$ cat src/rtl/input_register.sv
// input_register: parameterised-width operand holding register for the ALU inputs.
// Captures in_data on a rising clk edge while load is high and otherwise holds it.
// The loaded flag tells downstream logic that the operand has been written since
// the last reset.
//
// Optional feature macro: INPUT_REGISTER_PARITY_EN
//   When defined, a parity output carries the XOR of all bits of out_data.
//   The parity is taken from the register, so reset drives it to ^RESET_VALUE.
//
// Reset is asynchronous and active-high. It clears the register as soon as it is
// asserted, and it overrides a load on the same edge.
module input_register #(
  parameter int                 WIDTH       = 8,
  parameter logic [WIDTH-1:0]   RESET_VALUE = {WIDTH{1'b0}}
) (
  input  logic               clk,
  input  logic               reset,
  input  logic [WIDTH-1:0]   in_data,
  input  logic               load,
  output logic [WIDTH-1:0]   out_data,
`ifdef INPUT_REGISTER_PARITY_EN
  output logic               loaded,
  output logic               parity
`else
  output logic               loaded
`endif
);

  // Data and status live in separate flops so the status flag does not depend on
  // the data value. Loading a value equal to the current contents still sets it.
  logic [WIDTH-1:0] data_q;
  logic             loaded_q;

  // Capture in_data on a load edge. Reset clears the register asynchronously.
  always_ff @(posedge clk or posedge reset) begin
    if (reset) begin
      data_q <= RESET_VALUE;
    end else if (load) begin
      data_q <= in_data;
    end
  end

  // Set the loaded flag on the first load after reset and keep it set until the
  // next reset.
  always_ff @(posedge clk or posedge reset) begin
    if (reset) begin
      loaded_q <= 1'b0;
    end else if (load) begin
      loaded_q <= 1'b1;
    end
  end

  // Outputs come straight from the flops; in_data has no combinational path to
  // out_data.
  assign out_data = data_q;
  assign loaded   = loaded_q;

`ifdef INPUT_REGISTER_PARITY_EN
  // Even parity of the stored operand, derived combinationally from the register.
  assign parity = ^data_q;
`endif

endmodule

$ cat config.mk
export PLATFORM = asap7
export DESIGN_NAME = input_register
export DESIGN_NICKNAME = d
export VERILOG_FILES = /design/src/rtl/input_register.sv
export SDC_FILE = /design/constraint.sdc
export NUM_CORES = 1
export LEC_CHECK = 0
export ABC_AREA = 0
export BUFFER_PORTS_ARGS = -buffer_cell BUFx2_ASAP7_75t_R
export CAP_MARGIN = 20
export CORE_AREA = 3 3 7.1 7.3
export CORNER = TC
export CTS_BUF_LIST = BUFx2_ASAP7_75t_R BUFx4_ASAP7_75t_R BUFx8_ASAP7_75t_R
export CTS_CLUSTER_DIAMETER = 15
export DETAILED_ROUTE_END_ITERATION = 10
export DIE_AREA = 0 0 10.1 10.3
export HOLD_SLACK_MARGIN = 5.0
export SETUP_SLACK_MARGIN = 40.0
export SLEW_MARGIN = 0
export SYNTH_ARGS = -nofsm -noshare
export SYNTH_HDL_FRONTEND = slang
export SYNTH_SLANG_ARGS = --single-unit
$ cat constraint.sdc
# times in ps, capacitances in fF
create_clock -name clk -period 140 [get_ports clk]
set_input_delay 7 -clock clk [delete_from_list [all_inputs] [get_ports clk]]
set_output_delay 7 -clock clk [all_outputs]
set_load 5 [all_outputs]
# Word-level counts from Yosys, hierarchy flattened
# Index checks and enable logic that the tools add are counted.
dict set report word_totals {
  reg_bits 9
  inputBits 11
  wordCells 2
}

# Longest topological paths before layout
# Gate-level depths: netlist of run 1.
dict set report logic_depth {
  ltp_word 0
  depth_mapped 4
  ltp_nobuf 3
}

# Least setup slack after synthesis of run 1
# No wires, ideal clock.
dict set report synth_timing {
  path_type {register to register}
  startpoint {reg out_data[5] (netlist name)}
  endpoint {reg data_q[5], in the netlist out_data[5]}
  setup_ps 18.8
  arrival_ps 100.4
  required_ps 121.2
  setup_slack_ps 20.8
  path_stages_with_launch 3
  synth_period_minus_slack_ps 119.2
  path_cell_list {DFFASRHQNx1 -> NAND2x2 -> OA21x2}
}
# item line
set synth_rtl {}
lappend synth_rtl {{end signal, assigned} 39} ;# data_q <= in_data;
lappend synth_rtl {{end, declared} 31} ;# logic [WIDTH-1:0] data_q;

# Worst setup path after layout of run 1
dict set report layout_timing {
  startpoint {reg loaded_q, in the netlist loaded}
  endpoint {out loaded}
}
# item line
set layout_rtl {}
lappend layout_rtl {{start, declared} 32} ;# logic loaded_q;
lappend layout_rtl {{start signal, assigned} 47} ;# loaded_q <= 1'b0;
lappend layout_rtl {{start signal, assigned} 49} ;# loaded_q <= 1'b1;
lappend layout_rtl {{end, declared} 25} ;# output logic loaded
# No word-level cell between the ends.

==> results.md, run 1 <==
* Total Negative Setup Slacks at -50.8 ps
* CP peak stage delay at 64 ps
* Simple-Gate Fraction of Synth Area at 14.6%
* Flops & latches, synth at 9
* CTS tree: done
* Grt ovf at 0
* Via count at 510
* Final worst slack at -7.90 ps
* Total track usage at 1.89%
* Crit path required time at 133 ps
* Placed cell count at 95
* Final Skew at 0 ps
* Final #Nets at 103
* PD cells at 18300 nW/um^2
* Failing checks: negative setup slack
* Later-pin clock latency in the skew report at 38 ps
* Final cell count without fillers at 121
* # fillers at 95
* Largest net degree at the start of global routing at 18
* Mapped Area at 5.79 um^2
* Area share of fa/ha/maj cells after synthesis at 0%
* Max VDD drop at 4.94 mV
* Width of the die at 10.1 um
* CTS max path bufs at 2
* Status: complete, but fails checks
* Fin util at 63.6%
* Hold EP: out_data[3]
* Seq. cell area at 3.41 um^2
* CTS Root Cell: BUFx2
* Critical path peak fanout at 2
* First-pass GRT wire length at 233 um
* R2R setup slack at 4 ps
* Reg2reg path depth at 3
* XOR/XNOR Fraction of Synth Area at 0%
* HP Class: input pin to register
* Post-Layout Inst Area at 10.4 um^2
* Placed Area at 8.25 um^2
* Crit path DAT at 141 ps
* Leakage at 7.61 nW
* Slew @ Worst Pin at 73.6 ps
* Max Clock Freq at 6760 MHz
* DRT antenna net count at 0
* Mapped Cells at 39
* Final number of hold-violating endpoints at 0
* Total Wirelength at 158 um
* Die Span Y at 10.3 um
* Hold path depth at 3
* R2R Path Start: out_data[2]
* Buffers on Ports at 19
* Hold Crit Start: in_data[3]
* DPL Wire Length at 118 um
* H-tree Lvls at 1
* Fin crit share at 106%
* Share of layout cells above drive strength 1 at 60.4%
* CP top delay family: flip-flops
* Core area at 16.4 um^2
* Syn_area_per_cell at 0.148 um^2
* Hold slack at 6.67 ps
* Crit path launch type: register
* Crit path time final at 148 ps
* Max cap viols at 0
* Ys Warns at 1
* Post-synthesis compound-gate area fraction at 14.1%
* Routed vias/inst at 4.21
* Die ar. at 104 um^2
* Synth unique cells at 8
* Number of global-route vias before repair at 497
* RSZ-0062 raised after global routing: true
* Initial Utilization at 35.3%
* Residual DRC at 0
* Ant. Diodes at 0
* WL/cell at 1.31 um
* Num rows at 15
* Slew HR at 77.0%
* Max Transition Viols Final at 0
* Largest family of logic cells by synthesized area: simple AND/OR/NAND/NOR gates
* WP buf/inv at 2
* RR Endpoint: out_data[2]
* Area of the multi-input gates at 1.66 um^2
* Crit path capture type: primary output
* Drt pass-1 iters at 2
* TritonCTS Buffers at 3
* Placer Congestion at 0.460
* DR iter-0 viols at 12
* Synthesis-to-layout area growth at 80.1%
* Slowest stage cell, crit path: DFFASRHQNx1
* Kind of critical path: register to primary output
* Crit path cell chain: INVx1 -> BUFx3
* Clock slew at reported path FFs at 19 ps
* # setup viols final at 9
* Seq/Total Area, Yosys at 58.9%
* Clk sinks at 9
* Num ports at 20
placed cells by master (no fill, tap or decap), drive strengths merged:
| master | count |
|---|---|
| DFFASRHQN | 9 |
| OA21 | 8 |
| BUF | 45 |
| INV | 11 |
| NAND2 | 9 |
| TIEHI | 9 |
layout make-up:
class | instances | area share, %
Timing Repair Buffer | 41 | 31.3
Clock buffer | 4 | 2.80
Multi-Input combinational cell | 17 | 15.9
Inverter | 11 | 5.03
Tie cell | 9 | 3.78
Tap cell | 30 | 8.39
Sequential cell | 9 | 32.7
layer usage:
metal,routed length [um],track usage [%],share of wire (%)
M2,46,2.76,29
M3,67,3.04,42
M4,28,2.36,18
M5,14,1.41,8.9
M6,0,0,0
M7,0,0,0
logic make-up (layout without fill, tap and decap cells):
family	count (synthesis)	after routing
AND/OR/NAND/NOR	9	9
AO/OA/AOI/OAI	8	8
other	1	9
buffers and inverters	12	56
flip-flops	9	9
cell usage after synthesis (all sizes together):
cell | n | area (um^2)
DFFASRHQN | 9 | 3.41
NAND2 | 9 | 0.846
INV | 11 | 0.525
TIEHI | 1 | 0.0437
BUF | 1 | 0.146
OA21 | 8 | 0.816
power by group:
group          leakage (nW)  switching [W]  internal [W]
logic                  5.63      0.0000294     0.0000309
clock network         0.273      0.0000266     0.0000289
registers              1.70     0.00000347     0.0000711
total                  7.61      0.0000595      0.000131
state kept, by name, summed over array words and instances, names as in the netlist:
name,count
loaded,1
out_data,8
per-stage QoR:
stage / setup slack (ps) / total power (W)
after global routing: -14.1 / 0.000196
after detailed placement: 18.0 / 0.000120
after CTS: -16.7 / 0.000189
after floorplan: 20.8 / 0.000107
final: -7.90 / 0.000190
after global placement: 19.0 / 0.000119
timing repair:
item | CTS | global route
pin swaps | 1 | 0
hold endpoints to repair | 18 | 1
endpoints found under the setup margin | 17 | 18
hold buffers | 11 | 1
setup buffers | 8 | 2
gates resized for setup | 9 | 0
worst min-delay path, stage by stage:
cell,delay (ps)
BUFx2,15
BUFx2,17
OA21x2,22
worst max path at each step:
stage | start | slack [ps] | depth (start not counted) | endpoint
after floorplan | out_data[5] | 21 | 2 | out_data[5]
after detailed placement | out_data[5] | 18 | 2 | out_data[5]
after global routing | out_data[7] | -14 | 2 | out_data[7]
final | loaded | -8 | 2 | loaded
after CTS | out_data[5] | -17 | 2 | out_data[5]
after global placement | out_data[5] | 19 | 2 | out_data[5]
(Power assumes the default switching activity.)
==> run 2, diff against run 1 <==
Clock period 140 ps to 170 ps, I/O delays scaled along.
==> run 2 against run 1 <==
Register-to-register slack better by 32 ps. Global-route usage is 0.092 points lower. Worst hold slack better by 2.3 ps. Final cell count is 1.7% lower. Combinational power is 21% lower. Critical endpoint is now out_data[5]. Highest routed layer unchanged. The run now ends clean. Non-clock buffer count is 2 lower. Sequential share of layout area is 0.51 points higher.
==> results.md, run 2 (synthesized netlist as in run 1, its figures left out) <==
* Internal power at 0.000107 W
* Crit path cell chain: INVx1 -> BUFx3
* Crit path capture type: primary output
* RSZ-0062 raised after global routing: true
* DR iter-0 viols at 11
* Largest register FFs at 8
* Synthesis-to-layout area growth at 77.3%
* Drt pass-1 iters at 2
* Later-pin clock latency in the skew report at 38 ps
* Number of global-route vias before repair at 464
* Critical path peak fanout at 2
* Num rows at 15
* Max Clock Freq at 6280 MHz
* Crit path launch type: register
* Commonest non-fill, non-tap cell in the layout: BUFx2
* Num ports at 20
* Switch Pwr at 0.0000473 W
* Slew HR at 76.9%
* Buffers on Ports at 19
* R2R Path Start: out_data[1]
* Routed vias/inst at 3.79
* CP startpoint: out_data[5]
* Leakage at 7.43 nW
* Slew @ Worst Pin at 73.8 ps
* CTS tree: done
* Final Skew at 0 ps
* Crit path time final at 159 ps
* Width of the die at 10.1 um
* Final #Nets at 101
* Total Wirelength at 142 um
* Switch share at 30.7%
* DPL Wire Length at 114 um
* Max VDD drop at 3.82 mV
* CTS max path bufs at 2
* CP peak stage delay at 72 ps
* TritonCTS Buffers at 3
* Hold slack at 9.00 ps
* Fin util at 62.6%
* Max cap viols at 0
* Crit path DAT at 151 ps
* DRT antenna net count at 0
* Hold Crit Start: in_data[5]
* Placed cell count at 95
* Die Span Y at 10.3 um
* Fin crit share at 93.7%
* Reg power frac at 40.0%
* Largest net degree at the start of global routing at 18
* Slowest stage cell, crit path: DFFASRHQNx1
* HP Class: input pin to register
* Crit path required time at 162 ps
* Total track usage at 1.79%
* Share of layout cells above drive strength 1 at 59.6%
* Placer Congestion at 0.459
* Logic gate share of total power at 30.9%
* WL/cell at 1.19 um
* Clk sinks at 9
* Clock slew at reported path FFs at 18 ps
* First-pass GRT wire length at 222 um
* Power share of the clock group at 29.0%
* Residual DRC at 0
* Max Transition Viols Final at 0
* Grt ovf at 0
* # setup viols final at 0
* Core area at 16.4 um^2
* Final cell count without fillers at 119
* Final number of hold-violating endpoints at 0
* Ant. Diodes at 0
* Die ar. at 104 um^2
* Kind of critical path: register to primary output
* PD cells at 15000 nW/um^2
* Initial Utilization at 35.3%
* CTS Root Cell: BUFx2
* Status: finished, final reports clean
* H-tree Lvls at 1
* Total Negative Setup Slacks at 0 ps
* Most frequent cells in the layout: BUFx2 (25), BUFx3 (18), INVx1 (10), DFFASRHQNx1 (9), TIEHIx1 (9)
* Via count at 451
run 2: cell count changes in the layout (fill, tap and decap cells not counted), sizes merged:
cell  before  now
BUF       45   43
run 2: layout make-up:
cell class / count / area [um^2]
Tap cell: 30 / 0.875
Clock buffer: 4 / 0.292
Inverter: 11 / 0.525
Timing Repair Buffer: 39 / 3.11
Tie cell: 9 / 0.394
Fill cell: 103 / 6.14
Sequential cell: 9 / 3.41
Multi-Input combinational cell: 17 / 1.66
run 2: critical path: cells and delay by family (launching register included):
| family | cells | cell delay [ps] |
|---|---|---|
| buffers and inverters | 2 | 40 |
| flip-flops | 1 | 72 |
run 2: power groups by stage:
stage,Clock (W),Combinational [W],Sequential [W]
6_report,0.0000447,0.0000477,0.0000617
5_1_grt,0.0000483,0.0000500,0.0000620
4_1_cts,0.0000460,0.0000483,0.0000616
3_5_place_dp,0,0.0000349,0.0000637
3_3_place_gp,0,0.0000348,0.0000636
2_1_floorplan,0,0.0000243,0.0000634
run 2: per-layer routing:
metal | wire [um] | track usage (%)
M2 | 42 | 2.69
M6 | 0 | 0
M3 | 53 | 2.72
M7 | 0 | 0
M4 | 28 | 1.77
M5 | 18 | 1.94
run 2: timing repair:
item                                   in CTS  in global routing
cloned                                      0                  0
setup endpoints to repair                   9                 16
endpoints found under the hold margin      18                  0
gates resized for setup                     9                  0
setup buffers                               8                  1
hold buffers                               11                  0
run 2: path summary, 6_finish.rpt:
path                                    end  slack, ps  cells past startpoint
worst max register to register  out_data[1]         36                      3
max in group asynchronous       out_data[1]        133                      4
min in group asynchronous       out_data[5]         16                      4
worst min register to register  out_data[5]         72                      2
worst max-delay path            out_data[5]         11                      2
worst min-delay path            out_data[5]          9                      3
run 2: metrics by stage:
step                worst slack [ps]  cell area, um^2  total power (W)
finish                          10.6             10.3         0.000154
global route                    5.14             10.3         0.000160
CTS                             9.08             10.2         0.000156
detailed placement              47.9             8.25        0.0000985
global placement                48.9             8.25        0.0000983
floorplan                       50.8             6.14        0.0000877
==> run 3, diff against run 2 <==
==> constraint.sdc (replaced) <==
# times in ps, capacitances in fF
create_clock -name clk -period 170 [get_ports clk]
set_input_delay 8.5 -clock clk [delete_from_list [all_inputs] [get_ports clk]]
set_output_delay 8.5 -clock clk [all_outputs]
set_load 2 [all_outputs]
==> run 3 against run 2 <==
Clock skew is the same. Count of clock-buffer cells in the layout is 1 lower. Final area grew 0.57%. Clock power decreased by 5.8%. Non-clock buffer count increased by 1. Via count is 9.3% higher. Largest power group unchanged.
==> results.md, run 3 (synthesized netlist as in run 1, its figures left out) <==
* Status: finished, final reports clean
* Commonest non-fill, non-tap cell in the layout: BUFx2
* DR iter-0 viols at 23
* Crit path DAT at 140 ps
* Buffers on Ports at 19
* Number of global-route vias before repair at 505
* Hold slack at 7.58 ps
* Num ports at 20
* Final number of hold-violating endpoints at 0
* M2 capacity usage during global routing at 2.72%
* Most frequent cells in the layout: BUFx2 (25), BUFx3 (18), INVx1 (10), DFFASRHQNx1 (9), TIEHIx1 (9)
* WL/cell at 1.29 um
* Clock slew at reported path FFs at 20 ps
* CTS tree: done
* First-pass GRT wire length at 242 um
* Initial Utilization at 35.3%
* Width of the die at 10.1 um
* Total Negative Setup Slacks at 0 ps
* CTS max path bufs at 2
* H-tree Lvls at 1
* Max VDD drop at 3.73 mV
* Max Clock Freq at 6750 MHz
* HP Class: input pin to register
* # setup viols final at 0
* Final #Nets at 102
* Die ar. at 104 um^2
* Critical path peak fanout at 2
* Share of layout cells above drive strength 1 at 60.0%
* Crit path time final at 148 ps
* Core area at 16.4 um^2
* Largest net degree at the start of global routing at 18
* Clk sinks at 9
* Ant. Diodes at 0
* GRT M3 Usage at 3.35%
* Crit path capture type: primary output
* Synthesis-to-layout area growth at 78.3%
* Fin crit share at 87.2%
* Later-pin clock latency in the skew report at 39 ps
* Crit path launch type: register
* Grt ovf at 0
* M4 wire length at 29 um
* Total Wirelength at 155 um
* TritonCTS Buffers at 3
* M4 Use GR at 2.00%
* Kind of critical path: register to primary output
* Routed vias/inst at 4.11
* Residual DRC at 0
* PD cells at 14100 nW/um^2
* Gr busiest metal: M3
* CTS Root Cell: BUFx2
* Leakage at 7.49 nW
* Num rows at 15
* Max Transition Viols Final at 0
* Crit path required time at 162 ps
* DRT antenna net count at 0
* M2 WL at 41 um
* Max cap viols at 0
* DR WL M3 at 69 um
* Final Skew at 0 ps
* RSZ-0062 raised after global routing: true
* Placer Congestion at 0.460
* Drt pass-1 iters at 2
* Total track usage at 1.95%
* Slew HR at 77.3%
* Via count at 493
* Die Span Y at 10.3 um
* Largest register FFs at 8
* Slew @ Worst Pin at 72.8 ps
* DPL Wire Length at 117 um
==> run 3: cell count changes in the layout (fill, tap and decap cells not counted) <==
| cell | change |
|---|---|
| INVx2 | +1 |
==> run 3: area by class of cell <==
class	count	area [um^2]
fillers	102	6.08
multi-input cells	17	1.66
tie cells	9	0.394
clock inverters	1	0.0583
repair buffers	40	3.18
inverters	11	0.525
flip-flops and latches	9	3.41
well taps	30	0.875
clock buffers	3	0.219
==> run 3: worst paths after layout <==
kind | start | to | slack, ps | depth (start not counted)
max | loaded | loaded | 22 | 2
min | in_data[5] | out_data[5] | 8 | 3
max reg2reg | out_data[5] | out_data[5] | 36 | 3
min reg2reg | out_data[6] | out_data[6] | 68 | 2
max in group asynchronous | reset | out_data[0] | 133 | 4
min in group asynchronous | reset | out_data[5] | 16 | 4
==> run 3: repair_timing <==
action / 4_1_cts / 5_1_grt
cloned: 0 / 0
setup buffers: 8 / 1
endpoints found under the setup margin: 9 / 16
endpoints found under the hold margin: 18 / 1
hold buffers: 11 / 1
gates resized for setup: 9 / 0
==> run 3: metal layers <==
layer | share of wire, % | up-vias
M2 | 26 | 248
M7 | 0 | -
M3 | 45 | 27
M6 | 0 | 0
M5 | 9.7 | 0
M1 | - | 204
M4 | 19 | 14
==> run 3: metrics by stage <==
step	power (W)	setup slack [ps]	instance area (um^2)	util, %	cells
detailed placement	0.0000926	48.2	8.25	50.3	95
CTS	0.000146	23.4	10.2	62.0	118
floorplan	0.0000817	50.8	6.14	-	47
finish	0.000146	21.8	10.3	62.9	120
global placement	0.0000922	49.1	8.25	50.3	95
global route	0.000152	17.4	10.3	62.9	120
==> run 3: power by group <==
| part | switching (W) | internal (W) | total (W) | leakage, nW |
|---|---|---|---|---|
| sequential | 0.00000285 | 0.0000585 | 0.0000614 | 1.70 |
| clock | 0.0000226 | 0.0000195 | 0.0000421 | 0.256 |
| combinational | 0.0000178 | 0.0000244 | 0.0000422 | 5.53 |
| total | 0.0000433 | 0.000102 | 0.000146 | 7.49 |
==> run 3: worst max-delay path: stages (launching register included) <==
cell and delay (ps):
DFFASRHQNx1 64, INVx1 14, BUFx3 22
